File: src/rtl/fpu_normalize_pack_if.sv
// Operand/result handshake bundle for fpu_normalize_pack.
// Compile with +define+FPU_NORM_FLAGS_EN to add the exception flag signals.
interface fpu_normalize_pack_if #(
    parameter int bitness = 64
);
    localparam int EW = (bitness == 16)  ? 5  :
                        (bitness == 32)  ? 8  :
                        (bitness == 64)  ? 11 :
                        (bitness == 128) ? 15 : 19;
    localparam int MW = bitness - EW;

    // Both channels: a transfer occurs on a rising clk edge where valid && ready
    // are both high; the sender keeps valid and its payload stable until then.
    logic               in_valid;
    logic               in_ready;
    logic               in_sign;
    logic [EW+1:0]      in_exp;
    logic [MW+3:0]      in_mant;
    logic               out_valid;
    logic               out_ready;
    logic [bitness-1:0] result;
`ifdef FPU_NORM_FLAGS_EN
    logic               flag_overflow;
    logic               flag_underflow;
    logic               flag_inexact;

    modport master (
        output in_valid, in_sign, in_exp, in_mant, out_ready,
        input  in_ready, out_valid, result,
               flag_overflow, flag_underflow, flag_inexact
    );
    modport slave (
        input  in_valid, in_sign, in_exp, in_mant, out_ready,
        output in_ready, out_valid, result,
               flag_overflow, flag_underflow, flag_inexact
    );
`else
    modport master (
        output in_valid, in_sign, in_exp, in_mant, out_ready,
        input  in_ready, out_valid, result
    );
    modport slave (
        input  in_valid, in_sign, in_exp, in_mant, out_ready,
        output in_ready, out_valid, result
    );
`endif
endinterface

File: src/rtl/fpu_normalize_pack.sv
// Iterative normalize, round-to-nearest-even and IEEE-754 pack stage.
// Optional exception flags are generated when FPU_NORM_FLAGS_EN is defined.
module fpu_normalize_pack #(
    parameter int bitness = 64
) (
    input  logic                 clk,
    input  logic                 rst_n,
    fpu_normalize_pack_if.slave  bus,
    output logic [1:0]           state_dbg
);
    localparam int EW = (bitness == 16)  ? 5  :
                        (bitness == 32)  ? 8  :
                        (bitness == 64)  ? 11 :
                        (bitness == 128) ? 15 : 19;
    localparam int MW = bitness - EW;

    localparam logic signed [EW+1:0] EXP_ONE  = (EW+2)'(1);
    localparam logic signed [EW+2:0] EXPW_ONE = (EW+3)'(1);
    localparam logic signed [EW+2:0] EXP_INF  = (EW+3)'((1 << EW) - 1);

    typedef enum logic [1:0] {IDLE, ALIGN, ROUND, DONE} state_t;

    state_t                 state;
    logic                   sign_q;
    logic signed [EW+1:0]   exp_q;
    logic [MW+3:0]          mant_q;
    logic                   in_ready_q;
    logic                   out_valid_q;
    logic [bitness-1:0]     result_q;

    logic [MW-1:0]          sig;
    logic                   round_up;
    logic [MW:0]            sum;
    logic [MW-1:0]          sig_r;
    logic signed [EW+2:0]   exp_w;
    logic signed [EW+2:0]   exp_r;
    logic                   is_inf;
    logic [bitness-1:0]     packed_word;
`ifdef FPU_NORM_FLAGS_EN
    logic                   inexact;
    logic                   flag_ovf_q;
    logic                   flag_unf_q;
    logic                   flag_inx_q;
`endif

    // Rounding is evaluated on the already-aligned registers and consumed in ROUND.
    always_comb begin
        sig      = mant_q[MW+2:3];
        round_up = mant_q[2] & (mant_q[1] | mant_q[0] | sig[0]);
        sum      = {1'b0, sig} + {{MW{1'b0}}, round_up};
        exp_w    = {exp_q[EW+1], exp_q};
        if (sum[MW]) begin
            sig_r = sum[MW:1];
            exp_r = exp_w + EXPW_ONE;
        end else begin
            sig_r = sum[MW-1:0];
            exp_r = exp_w;
        end
        is_inf = (exp_r >= EXP_INF);
        if (is_inf)
            packed_word = {sign_q, {EW{1'b1}}, {(MW-1){1'b0}}};
        else if (!sig_r[MW-1])
            packed_word = {sign_q, {EW{1'b0}}, sig_r[MW-2:0]};
        else
            packed_word = {sign_q, exp_r[EW-1:0], sig_r[MW-2:0]};
`ifdef FPU_NORM_FLAGS_EN
        inexact = mant_q[2] | mant_q[1] | mant_q[0];
`endif
    end

    always_ff @(posedge clk or negedge rst_n) begin
        if (!rst_n) begin
            state       <= IDLE;
            sign_q      <= 1'b0;
            exp_q       <= '0;
            mant_q      <= '0;
            in_ready_q  <= 1'b1;
            out_valid_q <= 1'b0;
            result_q    <= '0;
`ifdef FPU_NORM_FLAGS_EN
            flag_ovf_q  <= 1'b0;
            flag_unf_q  <= 1'b0;
            flag_inx_q  <= 1'b0;
`endif
        end else begin
            case (state)
                IDLE: begin
                    in_ready_q <= 1'b1;
                    if (bus.in_valid && in_ready_q) begin
                        sign_q     <= bus.in_sign;
                        exp_q      <= bus.in_exp;
                        mant_q     <= bus.in_mant;
                        in_ready_q <= 1'b0;
                        state      <= ALIGN;
                    end
                end
                ALIGN: begin
                    if (mant_q == '0) begin
                        result_q    <= {sign_q, {(bitness-1){1'b0}}};
                        out_valid_q <= 1'b1;
                        state       <= DONE;
`ifdef FPU_NORM_FLAGS_EN
                        flag_ovf_q  <= 1'b0;
                        flag_unf_q  <= 1'b0;
                        flag_inx_q  <= 1'b0;
`endif
                    end else if (mant_q[MW+3] || (exp_q < EXP_ONE)) begin
                        // Right shift keeps every discarded bit alive in sticky.
                        mant_q <= {1'b0, mant_q[MW+3:2], mant_q[1] | mant_q[0]};
                        exp_q  <= exp_q + EXP_ONE;
                    end else if (!mant_q[MW+2] && (exp_q > EXP_ONE)) begin
                        mant_q <= mant_q << 1;
                        exp_q  <= exp_q - EXP_ONE;
                    end else begin
                        state <= ROUND;
                    end
                end
                ROUND: begin
                    result_q    <= packed_word;
                    out_valid_q <= 1'b1;
                    state       <= DONE;
`ifdef FPU_NORM_FLAGS_EN
                    flag_ovf_q  <= is_inf;
                    flag_unf_q  <= !is_inf && !sig_r[MW-1] && inexact;
                    flag_inx_q  <= inexact;
`endif
                end
                DONE: begin
                    if (bus.out_ready) begin
                        out_valid_q <= 1'b0;
                        in_ready_q  <= 1'b1;
                        state       <= IDLE;
`ifdef FPU_NORM_FLAGS_EN
                        flag_ovf_q  <= 1'b0;
                        flag_unf_q  <= 1'b0;
                        flag_inx_q  <= 1'b0;
`endif
                    end
                end
                default: state <= IDLE;
            endcase
        end
    end

    assign bus.in_ready  = in_ready_q;
    assign bus.out_valid = out_valid_q;
    assign bus.result    = result_q;
    assign state_dbg     = state;
`ifdef FPU_NORM_FLAGS_EN
    assign bus.flag_overflow  = flag_ovf_q;
    assign bus.flag_underflow = flag_unf_q;
    assign bus.flag_inexact   = flag_inx_q;
`endif
endmodule

File: src/flat_wrapper.sv
// flat-port wrapper written by rule: the top's interface ports become plain ports
module fpu_normalize_pack_flat 
#(
    parameter int bitness = 64
)
  (clk, rst_n, state_dbg, bus_in_valid, bus_in_sign, bus_in_exp, bus_in_mant, bus_out_ready, bus_in_ready, bus_out_valid, bus_result);
  fpu_normalize_pack_if #(.bitness(bitness)) bus_i ();
  input  logic clk;
  input  logic rst_n;
  output logic [1:0] state_dbg;
  input wire logic [$bits(bus_i.in_valid)-1:0] bus_in_valid;
  input wire logic [$bits(bus_i.in_sign)-1:0] bus_in_sign;
  input wire logic [$bits(bus_i.in_exp)-1:0] bus_in_exp;
  input wire logic [$bits(bus_i.in_mant)-1:0] bus_in_mant;
  input wire logic [$bits(bus_i.out_ready)-1:0] bus_out_ready;
  output wire logic [$bits(bus_i.in_ready)-1:0] bus_in_ready;
  output wire logic [$bits(bus_i.out_valid)-1:0] bus_out_valid;
  output wire logic [$bits(bus_i.result)-1:0] bus_result;
  assign bus_i.in_valid = bus_in_valid;
  assign bus_i.in_sign = bus_in_sign;
  assign bus_i.in_exp = bus_in_exp;
  assign bus_i.in_mant = bus_in_mant;
  assign bus_i.out_ready = bus_out_ready;
  assign bus_in_ready = bus_i.in_ready;
  assign bus_out_valid = bus_i.out_valid;
  assign bus_result = bus_i.result;
  fpu_normalize_pack #(.bitness(bitness)) u_core (.clk(clk), .rst_n(rst_n), .bus(bus_i), .state_dbg(state_dbg));
endmodule
File: config.mk
export PLATFORM = asap7
export DESIGN_NAME = fpu_normalize_pack_flat
export DESIGN_NICKNAME = d
export VERILOG_FILES = /design/src/rtl/fpu_normalize_pack_if.sv /design/src/rtl/fpu_normalize_pack.sv /design/src/flat_wrapper.sv
export SDC_FILE = /design/constraint.sdc
export NUM_CORES = 1
export LEC_CHECK = 0
export CELL_PAD_IN_SITES_DETAIL_PLACEMENT = 0
export CELL_PAD_IN_SITES_GLOBAL_PLACEMENT = 1
export CORE_ASPECT_RATIO = 0.5
export CORE_MARGIN = 1
export CORE_UTILIZATION = 25
export CORNER = BC
export CTS_BUF_LIST = BUFx8_ASAP7_75t_R
export DETAILED_ROUTE_END_ITERATION = 10
export DONT_BUFFER_PORTS = 1
export PLACE_DENSITY = 0.5
export SLEW_MARGIN = 20
export SYNTH_ARGS = -nofsm -noshare
export SYNTH_HDL_FRONTEND = slang
export SYNTH_SLANG_ARGS = --single-unit
File: constraint.sdc
# times in ps, capacitances in fF
create_clock -name clk -period 342 [get_ports clk]
set_input_delay 0 -clock clk [delete_from_list [all_inputs] [get_ports clk]]
set_output_delay 0 -clock clk [all_outputs]
set_load 0.5 [all_outputs]
# After elaboration in Yosys (flattened, before gate mapping)

Index checks and enable logic that the tools add are counted.

Add/sub/neg operators: 4
Multiply operators: 0
Divide/modulo/power cells: 0
Magnitude comparators: 3
Equality and inequality tests: 10
Shift-type cells: 0
Multiplexer cells: 28
Bitwise gates (word level): 3
Reductions and logical operators: 16

Operators with widths:

| operator                                                                         | number |
|---|---|
| 57-bit 2-to-1 mux                                                                | 4 |
| 64-bit one-hot mux with 2 select lines                                           | 1 |
| 63-bit 2-to-1 mux                                                                | 2 |
| 57-bit one-hot mux with 2 select lines                                           | 1 |
| 64-bit 2-to-1 mux                                                                | 1 |
| 57-bit zero test                                                                 | 1 |
| 53-bit by 1-bit adder with 54-bit output                                         | 1 |
| 53-bit 2-to-1 mux                                                                | 1 |
| 13-bit 2-to-1 mux                                                                | 4 |
| 13-bit one-hot mux with 2 select lines                                           | 1 |
| 13-bit by 2-bit adder with 14-bit output, second input constant                  | 1 |
| 14-bit by 12-bit >= comparator with 1-bit output, second input constant          | 1 |
| 14-bit 2-to-1 mux                                                                | 1 |
| 13-bit by 2-bit adder with 13-bit output, second input constant                  | 1 |
| 13-bit by 2-bit greater-than comparator with 1-bit output, second input constant | 1 |
| 13-bit by 2-bit < comparator with 1-bit output, second input constant            | 1 |
| 13-bit by 2-bit subtractor with 13-bit output, second input constant             | 1 |
| 2-bit 2-to-1 mux                                                                 | 5 |
| 2-bit one-hot mux with 4 select lines                                            | 1 |
| 4-bit AND reduction                                                              | 2 |
| 3-bit by 2-bit != test with 1-bit output, second input constant                  | 2 |
| 2-bit AND reduction                                                              | 3 |
| 2-bit nonzero test                                                               | 3 |
| 2-bit == test, second input constant                                             | 2 |
| 15 further kinds                                                                 | 22 |

Register bits after elaboration: 139
Latch bits: 0
RAM bits: 0
Bits in read-only memories: 0
Bits of input ports: 75
Output and inout port bits: 68
Logic and storage cells: 71
Memories kept: 0

# Longest topological paths before layout

Gate-level depths: netlist (run 1).

Depth in word-level cells: 8
Depth in mapped cells: 10
Depth with buffers taken out: 7

# Worst setup path after synthesis (run 1)

OpenSTA, ideal clock, no wires.

Kind: register to register
Start point: register u_core.mant_q[4]
End point: register u_core.result_q[52], in the netlist u_core.bus.result[52]
Setup time: 14.7 ps
Arrival time: 304.4 ps
Data required time: 327.3 ps
Slack: 22.9 ps
Stages on the path, launching flop included: 11
Path buffers: 3
Period minus slack after synthesis: 319.1 ps
Cells stage by stage: DFFASRHQNx1 > BUFx6f > OR4x2 > OR4x2 > OR3x2 > BUFx6f > OR3x2 > XOR2x2 > AND5x1 > BUFx2 > OA21x2

Longest elaborated chain between the ends: 5

Ends and longest elaborated chain:

| element                                                                                      | line                                               | text |
|---|---|---|
| start, declared                                                                              | fpu_normalize_pack.sv:26                           | `logic [MW+3:0] mant_q;` |
| start signal, assigned                                                                       | fpu_normalize_pack.sv:92                           | `mant_q <= bus.in_mant;` |
| start signal, assigned                                                                       | fpu_normalize_pack.sv:109                          | `mant_q <= {1'b0, mant_q[MW+3:2], mant_q[1] \| mant_q[0]};` |
| start signal, assigned                                                                       | fpu_normalize_pack.sv:112                          | `mant_q <= mant_q << 1;` |
| 53-bit by 1-bit adder with 54-bit output                                                     | fpu_normalize_pack.sv:50                           | `sum = {1'b0, sig} + {{MW{1'b0}}, round_up};` |
| 14-bit 2-to-1 mux / 53-bit 2-to-1 mux (equally long branches)                                | fpu_normalize_pack.sv:52                           | `if (sum[MW]) begin` |
| 14-bit by 12-bit >= comparator with 1-bit output / 63-bit 2-to-1 mux (equally long branches) | fpu_normalize_pack.sv:59, fpu_normalize_pack.sv:62 |  |
| 63-bit 2-to-1 mux                                                                            | fpu_normalize_pack.sv:60                           | `if (is_inf)` |
| 64-bit one-hot mux with 2 select lines                                                       | fpu_normalize_pack.sv:86                           | `case (state)` |
| end signal, assigned                                                                         | fpu_normalize_pack.sv:99                           | `result_q <= {sign_q, {(bitness-1){1'b0}}};` |
| end signal, assigned                                                                         | fpu_normalize_pack.sv:119                          | `result_q <= packed_word;` |
| end, declared                                                                                | fpu_normalize_pack.sv:29                           | `logic [bitness-1:0] result_q;` |

Several ways; a longest one is shown, not always the timed one.
A chain may end at the register's enable or synchronous reset.

# Worst setup path in the final report (run 1)

Start point: register u_core.mant_q[20]
End point: register u_core.result_q[12], in the netlist u_core.bus.result[12]

The elaborated chain is that of the path after synthesis.

==> results.py, run 1 <==
metrics = {
    "logic_synthesis": {
        "synth_area_leaders": "DFFASRHQNx1 (38%), AO21x1 (5.6%), BUFx2 (5.5%)",
        "syn_avg_cell_area_um2": 0.133,
        "yosysTopAreaCellShare_pct": 37.7,
        "synth_seq_cells": 139,
        "synth-warning-count": 1,
        "synth-seq-area-share_pct": 37.7,
        "synth_cells": 1050,
        "syn_area_um2": 140,
        "synth_top_area_cell": "DFFASRHQNx1",
        "yosysUniqueCellTypes": 39,
    },
    "grt": {
        "grt_pass1_vias": 10900,
        "use_m4_pct": 1.78,
        "gr-usage-m3_pct": 15.6,
        "grt_use_m2_pct": 18.2,
        "grt_remaining_overflow": 0,
        "grt_max_degree": 108,
        "grt_use_total_pct": 7.71,
        "busiest_layer": "M2",
        "grt_pass1_wl_um": 6300,
    },
    "route": {
        "vias_per_cell": 7.46,
        "wl_per_cell_um": 2.62,
        "drc": 0,
        "drt_iter0_markers": 240,
        "dr.pass1.iters": 4,
        "ant_nets": 0,
        "vias": 12200,
        "finalWirelength_um": 4290,
    },
    "clock_network": {
        "cts_root_buffer": "BUFx8",
        "numCtsBuffers": 17,
        "cts_tree": "built",
        "worstSkewPairLatency_ps": 51,
        "cts.sinks": 139,
        "cts-htree-levels": 4,
        "cts_buffer_depth": 2,
        "cts.clk_slew.worst_paths_ps": 15,
    },
    "finish": {
        "fin_nets": 1544,
        "area_growth_pct": 25.9,
        "mostFrequentLayoutCells": "BUFx2 (293), DFFASRHQNx1 (139), TIEHIx1 (139), INVx1 (107), AO21x1 (89)",
        "layout.cells.non_filler": 1635,
        "fillers": 2774,
        "layout.cells.most_common": "BUFx2",
        "antenna_cells": 0,
        "drive_gt1_share_pct": 42.0,
        "final_util_pct": 32.0,
    },
    "floorplan": {
        "row_count": 61,
        "die_w_um": 35.4,
        "io_pins": 143,
        "core_area_um2": 550,
        "die_h_um": 18.7,
        "initial_core_util_pct": 25.4,
        "die-area_um2": 663,
    },
    "pwr": {
        "seq_power_share_pct": 22.6,
        "ir_drop_uv": 9200,
        "p_int_uw": 3130,
        "p_sw_share_pct": 41.7,
        "p_leak_uw": 0.0925,
        "switchingPower_uw": 2240,
        "power.density_nw_per_um2": 30600,
        "power.share.combinational_pct": 67.2,
        "clkPwrFrac_pct": 10.2,
    },
    "sta": {
        "rsz0062_at_grt": "no",
        "setup_viol": 0,
        "max_slew.worst_pin.slew_ps": 215,
        "fin_setup_tns_ps": 0,
        "worst_slack_ps": 1.35,
        "fin_crit_sh_pct": 99.6,
        "skew_ps": 4.01,
        "hold_viol": 0,
        "fin_crit_ps": 341,
        "fmax_mhz": 2940,
        "slew_viol_final": 0,
        "slew_headroom_pct": 32.9,
    },
    "setup_path": {
        "crit_required_ps": 388,
        "arrival_ps": 387,
        "crit_path_end_kind": "flip-flop",
        "cpPeakStageDelay_ps": 44,
        "crit_fanout": 52,
        "crit_type": "flip-flop to flip-flop",
        "slowest_stage": "DFFASRHQNx1",
        "crit_buf_inv": 1,
        "cp_common_cell": "OR4x1",
        "path_cells": "OR4x1 > OR5x1 > OR3x2 > OR4x1 > AO221x1 > OR5x2 > BUFx6f > AO22x2",
        "critPathTopFamily": "simple AND/OR/NAND/NOR gates",
        "crit_path_start_kind": "flip-flop",
    },
    "run": {
        "cap_viol_max_count": 0,
    },
    "placed_design": {
        "place_congestion": 0.564,
        "port_buffers": 0,
        "place_hpwl_um": 2910,
        "pre_cts_ws_ps": 17.5,
        "place_inst": 1301,
    },
    "outcome": {
        "status": "finished, final reports clean",
    },
    "min_path": {
        "hold_path.class": "input port to flip-flop",
    },
}
[cells in the mapped netlist]
library cell  number
AOI211x1           1
OAI21x1           18
BUFx4f             2
BUFx2            106
AND4x1            21
OR4x1             32
OR4x2              2
AO31x2             2
AND5x1             9
AND2x2            58
BUFx6f             7
AO32x1            54
AO21x1            89
XNOR2x1            1
OAI22x1            4
NAND2x1           71
OR5x1              8
DFFASRHQNx1      139
OA211x2           58
OA21x2            31
NOR2x1            14
AND3x1            15
AOI221x1           1
OR5x2              1
XOR2x2            18
OA22x2             1
INVx1            107
AO221x1           13
BUFx3              5
AO22x1             3
TIEHIx1            1
OR2x2             15
NOR3x1             6
AO22x2             1
AOI21x1           65
AOI22x1           13
OR3x2              2
XNOR2x2           16
OR3x1             40
[worst min-delay path, stage by stage]
cell and delay [ps]:
BUFx2 12, AO21x1 14, BUFx2 12, OA21x2 15, BUFx2 12
[metal layers]
layer / up-vias / routed length (µm)
M5: 2 / 165
M3: 624 / 2060
M4: 152 / 262
M2: 6995 / 1800
M6: 0 / 0
M7: - / 0
M1: 4430 / -
[power groups by stage]
stage               sequential (µW)  combinational [µW]  clock [µW]
global placement               1240                2970           0
floorplan                      1190                2600           0
global route                   1230                3780         573
detailed placement             1240                2980           0
finish                         1220                3610         548
CTS                            1220                3550         553
[timing repair]
item | CTS | global route
hold buffers | 268 | 27
hold endpoints to repair | 214 | 16
endpoints found under the setup margin | 0 | 54
setup buffers | 0 | 7
[metrics by stage]
stage | hold WS, ps | power, µW | cell area, µm²
global placement | -8.97 | 4210 | 149
global route | 0.593 | 5580 | 176
floorplan | -25.8 | 3790 | 146
detailed placement | -7.92 | 4220 | 149
CTS | -32.4 | 5320 | 173
finish | 2.85 | 5380 | 176
[flip-flops by register name, indices dropped and copies added, names as in the netlist]
register	flops
u_core.bus.result	64
u_core.exp_q	13
u_core.bus.out_valid	1
u_core.mant_q	57
u_core.state_dbg	2
u_core.sign_q	1
u_core.bus.in_ready	1
[cells by family after synthesis]
logic type | synth area share [%]
other | 0.0313
DFF | 37.7
AOI/OAI and AO/OA | 28.4
buffers and inverters | 10.1
and+or+nand+nor | 19.7
xor gates and xnor gates | 4.03
[final timing paths]
path,start,slack (ps),depth (start not counted),to
worst max register to register,u_core.mant_q[20]$_DFFE_PN0P_,1,8,u_core.bus.result[12]$_DFFE_PN0P_
worst min register to register,u_core.bus.out_valid$_DFFE_PN0P_,43,1,u_core.bus.out_valid$_DFFE_PN0P_
worst max-delay path,u_core.mant_q[20]$_DFFE_PN0P_,1,8,u_core.bus.result[12]$_DFFE_PN0P_
min in group asynchronous,rst_n,19,5,u_core.mant_q[37]$_DFFE_PN0P_
max in group asynchronous,rst_n,239,6,u_core.exp_q[11]$_DFFE_PN0P_
worst min-delay path,bus_in_mant[35],3,5,u_core.mant_q[35]$_DFFE_PN0P_
[final cells by class]
cell class	count	area [µm²]	area share, %
inverters	107	4.69	2.67
well taps	153	4.46	2.54
flip-flops and latches	139	52.7	30.0
clock buffers	17	2.97	1.69
tie cells	139	6.08	3.46
repair buffers	382	30.2	17.2
clock inverters	15	1.81	1.03
multi-input cells	683	72.9	41.5
(Power assumes the default switching activity.)
==> inputs of run 2 (changes only) <==
==> constraint.sdc (replaced) <==
# times in ps, capacitances in fF
create_clock -name clk -period 342 [get_ports clk]
set_input_delay 0 -clock clk [delete_from_list [all_inputs] [get_ports clk]]
set_output_delay 0 -clock clk [all_outputs]
set_load 1 [all_outputs]
==> results.py, run 2 (synthesis gave the netlist of run 1 again) <==
metrics = {
    "setup_path": {
        "crit_fanout": 52,
        "cpPeakStageDelay_ps": 44,
        "critPathTopFamily": "simple AND/OR/NAND/NOR gates",
        "cp_common_cell": "OR4x1",
        "r2r_start": "u_core.mant_q[20]$_DFFE_PN0P_",
        "path_cells": "OR4x1 > OR5x1 > OR3x2 > OR4x1 > AO221x1 > OR5x2 > BUFx6f > AO32x1",
        "crit_buf_inv": 1,
        "crit_type": "flip-flop to flip-flop",
        "arrival_ps": 382,
        "r2r_end": "u_core.bus.result[23]$_DFFE_PN0P_",
        "crit_path_start_kind": "flip-flop",
        "r2r_slack_ps": 4,
        "crit_required_ps": 386,
        "reg2reg_depth": 8,
        "crit_path_end_kind": "flip-flop",
        "slowest_stage": "DFFASRHQNx1",
    },
    "run": {
        "cap_viol_max_count": 0,
    },
    "placed_design": {
        "place_hpwl_um": 2920,
        "port_buffers": 0,
        "place_inst": 1301,
        "place_congestion": 0.564,
    },
    "route": {
        "m4RoutedLength_um": 274,
        "vias": 12300,
        "wl_m3_um": 2100,
        "wl_m2_um": 1770,
        "wl_per_cell_um": 2.62,
        "drt_iter0_markers": 256,
        "drc": 0,
        "vias_per_cell": 7.49,
        "dr.pass1.iters": 4,
        "finalWirelength_um": 4290,
        "ant_nets": 0,
    },
    "sta": {
        "hold_slack_ps": 2.25,
        "slew_headroom_pct": 29.1,
        "hold_viol": 0,
        "max_slew.worst_pin.slew_ps": 227,
        "fin_crit_sh_pct": 98.9,
        "fin_crit_ps": 338,
        "fmax_mhz": 2960,
        "setup_viol": 0,
        "slew_viol_final": 0,
        "rsz0062_at_grt": "no",
        "fin_setup_tns_ps": 0,
        "skew_ps": 4.38,
    },
    "floorplan": {
        "die-area_um2": 663,
        "die_w_um": 35.4,
        "die_h_um": 18.7,
        "io_pins": 143,
        "core_area_um2": 550,
        "initial_core_util_pct": 25.4,
        "row_count": 61,
    },
    "finish": {
        "layout.cells.most_common": "BUFx2",
        "drive_gt1_share_pct": 42.0,
        "fin_nets": 1546,
        "fillers": 2758,
        "layout.cells.non_filler": 1637,
        "largest_register_ffs": 64,
        "antenna_cells": 0,
        "mostFrequentLayoutCells": "BUFx2 (296), DFFASRHQNx1 (139), TIEHIx1 (139), INVx1 (107), AO21x1 (89)",
        "area_growth_pct": 26.8,
    },
    "min_path": {
        "hold_path.class": "input port to flip-flop",
        "min_path_cells": 5,
        "min_from": "bus_in_mant[35]",
        "hold_path_end": "u_core.mant_q[35]$_DFFE_PN0P_",
    },
    "clock_network": {
        "cts_root_buffer": "BUFx8",
        "cts_tree": "built",
        "numCtsBuffers": 17,
        "cts.sinks": 139,
        "cts-htree-levels": 4,
        "cts.clk_slew.worst_paths_ps": 15,
        "worstSkewPairLatency_ps": 51,
        "cts_buffer_depth": 2,
    },
    "grt": {
        "grt_remaining_overflow": 0,
        "grt_max_degree": 108,
        "grt_use_total_pct": 7.69,
        "grt_pass1_vias": 11000,
        "grt_pass1_wl_um": 6310,
    },
    "pwr": {
        "power.density_nw_per_um2": 30600,
        "ir_drop_uv": 8710,
        "p_leak_uw": 0.0931,
    },
    "outcome": {
        "status": "finished, final reports clean",
    },
}
run 2: changes by cell type in the layout (fill, tap and decap cells not counted), sizes merged:
| cell | previous run | this run |
|---|---|---|
| BUF | 399 | 401 |
| CKINVDC | 2 | 5 |
| INV | 120 | 117 |
run 2: tightest hold or removal path, cell delays in order:
cell	delay (ps)
BUFx2	12
AO21x1	14
BUFx2	12
OA21x2	15
BUFx2	12
run 2: final cells by class:
cell class | count | area [µm²] | area share, %
multi-input combinational | 683 | 72.9 | 41.2
sequential | 139 | 52.7 | 29.8
tap | 153 | 4.46 | 2.52
clock buffer | 17 | 2.97 | 1.68
timing repair buffer | 384 | 30.6 | 17.3
tie | 139 | 6.08 | 3.43
clock inverter | 15 | 2.64 | 1.49
inverter | 107 | 4.68 | 2.64
run 2: routing by layer:
| layer | vias up | global-route usage [%] | part of all wire [%] |
|---|---|---|---|
| M1 | 4434 | - | - |
| M2 | 6993 | 18.0 | 41 |
| M3 | 676 | 15.7 | 49 |
| M4 | 151 | 1.87 | 6.4 |
| M5 | 0 | 1.91 | 3.6 |
| M6 | 0 | 0 | 0 |
| M7 | - | 0 | 0 |
run 2: worst max-delay path by stage:
stage          cells past startpoint  slack, ps                     startpoint                                 to
6_report                           8          4  u_core.mant_q[20]$_DFFE_PN0P_  u_core.bus.result[23]$_DFFE_PN0P_
5_1_grt                           11        0.9  u_core.mant_q[24]$_DFFE_PN0P_      u_core.mant_q[23]$_DFFE_PN0P_
4_1_cts                           11          4  u_core.mant_q[24]$_DFFE_PN0P_      u_core.mant_q[28]$_DFFE_PN0P_
3_5_place_dp                       8         18  u_core.mant_q[24]$_DFFE_PN0P_  u_core.bus.result[27]$_DFFE_PN0P_
3_3_place_gp                       8         19  u_core.mant_q[24]$_DFFE_PN0P_  u_core.bus.result[23]$_DFFE_PN0P_
2_1_floorplan                     10         23   u_core.mant_q[4]$_DFFE_PN0P_  u_core.bus.result[52]$_DFFE_PN0P_
run 2: what timing repair did:
item / 4_1_cts / 5_1_grt
endpoints found under the setup margin: 0 / 35
hold buffers: 269 / 29
setup buffers: 0 / 5
endpoints found under the hold margin: 214 / 21
run 2: stage by stage:
stage / area [µm²] / setup slack [ps] / total power [µW] / utilization (%)
finish: 177 / 3.63 / 5410 / 32.2
global route: 177 / 0.860 / 5620 / 32.2
CTS: 174 / 4.24 / 5380 / 31.7
detailed placement: 149 / 17.8 / 4240 / 27.1
global placement: 149 / 19.0 / 4230 / 27.1
floorplan: 146 / 22.9 / 3810 / -
run 2: power breakdown:
group | internal [µW] | total, µW | switching (µW)
Clock | 260 | 567 | 306
Combinational | 1840 | 3630 | 1790
Sequential | 1030 | 1220 | 186
Total | 3130 | 5410 | 2280
==> inputs of run 3 (changes only) <==
--- a/config.mk
+++ b/config.mk
@@ -9,12 +9,12 @@
 export CELL_PAD_IN_SITES_GLOBAL_PLACEMENT = 1
 export CORE_ASPECT_RATIO = 0.5
 export CORE_MARGIN = 1
-export CORE_UTILIZATION = 25
+export CORE_UTILIZATION = 45
 export CORNER = BC
 export CTS_BUF_LIST = BUFx8_ASAP7_75t_R
 export DETAILED_ROUTE_END_ITERATION = 10
 export DONT_BUFFER_PORTS = 1
-export PLACE_DENSITY = 0.5
+export PLACE_DENSITY = 0.77
 export SLEW_MARGIN = 20
 export SYNTH_ARGS = -nofsm -noshare
 export SYNTH_HDL_FRONTEND = slang
==> results.py, run 3 (synthesis gave the netlist of run 1 again) <==
metrics = {
    "finish": {
        "antenna_cells": 0,
        "largest_register_ffs": 64,
        "seqCellArea_um2": 52.7,
        "area_growth_pct": 22.5,
        "mostFrequentLayoutCells": "BUFx2 (257), DFFASRHQNx1 (139), TIEHIx1 (139), INVx1 (108), AO21x1 (89)",
        "drive_gt1_share_pct": 40.4,
        "layout.cells.most_common": "BUFx2",
        "fin_nets": 1509,
        "fillers": 1644,
        "final_area_um2": 171,
        "multiInputGateArea_um2": 73.0,
    },
    "route": {
        "ant_nets": 0,
        "drt_iter0_markers": 298,
        "wl_per_cell_um": 2.45,
        "vias": 12200,
        "finalWirelength_um": 3770,
        "drc": 0,
        "dr.pass1.iters": 4,
        "vias_per_cell": 7.91,
    },
    "sta": {
        "fmax_mhz": 2970,
        "fin_setup_tns_ps": 0,
        "fin_crit_ps": 336,
        "fin_crit_sh_pct": 98.3,
        "slew_viol_final": 0,
        "slew_headroom_pct": 43.7,
        "worst_slack_ps": 5.81,
        "max_slew.worst_pin.slew_ps": 180,
        "hold_viol": 0,
        "setup_viol": 0,
        "skew_ps": 3.85,
        "rsz0062_at_grt": "no",
    },
    "placed_design": {
        "pre_cts_ws_ps": 19.8,
        "placedInstanceArea_um2": 147,
        "port_buffers": 0,
        "place_hpwl_um": 2550,
        "place_congestion": 0.607,
    },
    "setup_path": {
        "path_cells": "BUFx3 > AND4x1 > AND5x1 > AND4x1 > AOI21x1 > AO21x1 > BUFx6f > OA211x2 > BUFx2 > AOI21x1 > BUFx2",
        "slowest_stage": "DFFASRHQNx1",
        "arrival_ps": 371,
        "r2r_start": "u_core.mant_q[27]$_DFFE_PN0P_",
        "crit_type": "flip-flop to flip-flop",
        "crit_path_start_kind": "flip-flop",
        "reg2reg_depth": 11,
        "cpPeakStageDelay_ps": 52,
        "critPathTopFamily": "compound AO/OA/AOI/OAI gates",
        "crit_path_end_kind": "flip-flop",
        "crit_fanout": 49,
        "crit_buf_inv": 4,
        "r2r_slack_ps": 6,
        "crit_required_ps": 377,
        "r2r_end": "u_core.mant_q[18]$_DFFE_PN0P_",
    },
    "clock_network": {
        "cts_root_buffer": "BUFx8",
        "cts-htree-levels": 4,
        "cts.clk_slew.worst_paths_ps": 14,
        "cts_buffer_depth": 2,
        "numCtsBuffers": 17,
        "worstSkewPairLatency_ps": 50,
        "cts.sinks": 139,
        "cts_tree": "built",
    },
    "min_path": {
        "hold_path_end": "u_core.mant_q[56]$_DFFE_PN0P_",
        "min_path_cells": 6,
        "hold_path.class": "input port to flip-flop",
        "min_from": "bus_in_mant[56]",
    },
    "grt": {
        "grt_pass1_wl_um": 5790,
        "grt_use_total_pct": 11.7,
        "grt_remaining_overflow": 0,
        "grt_pass1_vias": 11000,
        "grt_max_degree": 94,
    },
    "floorplan": {
        "row_count": 45,
        "initial_core_util_pct": 46.3,
        "die_h_um": 14.5,
        "die-area_um2": 389,
        "io_pins": 143,
        "core_area_um2": 302,
        "die_w_um": 26.9,
    },
    "run": {
        "cap_viol_max_count": 0,
    },
    "outcome": {
        "status": "finished, final reports clean",
    },
    "pwr": {
        "ir_drop_uv": 11700,
        "power.density_nw_per_um2": 30400,
        "p_leak_uw": 0.0900,
    },
}
-- run 3: timing repair --
item,4_1_cts,5_1_grt
setup buffers,0,9
setup endpoints to repair,0,5
hold buffers,255,4
hold endpoints to repair,214,4
-- run 3: worst max path at each step --
stage / startpoint / to / cells after the start
2_1_floorplan: u_core.mant_q[4]$_DFFE_PN0P_ / u_core.bus.result[52]$_DFFE_PN0P_ / 10
3_3_place_gp: u_core.mant_q[32]$_DFFE_PN0P_ / u_core.bus.result[25]$_DFFE_PN0P_ / 8
3_5_place_dp: u_core.mant_q[38]$_DFFE_PN0P_ / u_core.bus.result[27]$_DFFE_PN0P_ / 8
4_1_cts: u_core.mant_q[26]$_DFFE_PN0P_ / u_core.mant_q[20]$_DFFE_PN0P_ / 11
5_1_grt: u_core.mant_q[32]$_DFFE_PN0P_ / u_core.bus.result[27]$_DFFE_PN0P_ / 8
6_report: u_core.mant_q[27]$_DFFE_PN0P_ / u_core.mant_q[18]$_DFFE_PN0P_ / 11
-- run 3: layout make-up --
cell class              count  area share (%)
multi-input cells         683            42.7
tie cells                 139            3.55
inverters                 107            2.74
clock buffers              18            1.84
clock inverters            14           0.793
repair buffers            347            16.1
well taps                  90            1.53
flip-flops and latches    139            30.8
-- run 3: per-stage QoR --
| step | power [µW] | hold WS, ps | utilization [%] | std cells |
|---|---|---|---|---|
| after CTS | 5120 | -2.69 | 56.3 | 1524 |
| after global routing | 5370 | 0.225 | 56.7 | 1537 |
| after detailed placement | 4180 | -8.88 | 48.6 | 1237 |
| final | 5200 | 1.46 | 56.7 | 1537 |
| after floorplan | 3810 | -25.8 | - | 1188 |
| after global placement | 4150 | -8.80 | 48.6 | 1237 |
-- run 3: tightest hold or removal path: stages --
cell and delay (ps):
BUFx2 10, INVx1 5, BUFx2 12, OA211x2 18, BUFx2 12, AOI21x1 5
-- run 3: report_power, final --
part | internal [µW] | switching (µW) | leakage [µW]
combinational | 1720 | 1740 | 0.0702
sequential | 1030 | 182 | 0.0162
clock | 260 | 268 | 0.00357
-- run 3: metal layers --
layer,up-vias,global-route usage [%],wire length [µm]
M5,0,2.84,140
M6,0,0,0
M3,1064,22.8,1780
M1,4361,-,-
M2,6584,27.5,1320
M4,150,3.97,532
M7,-,0,0
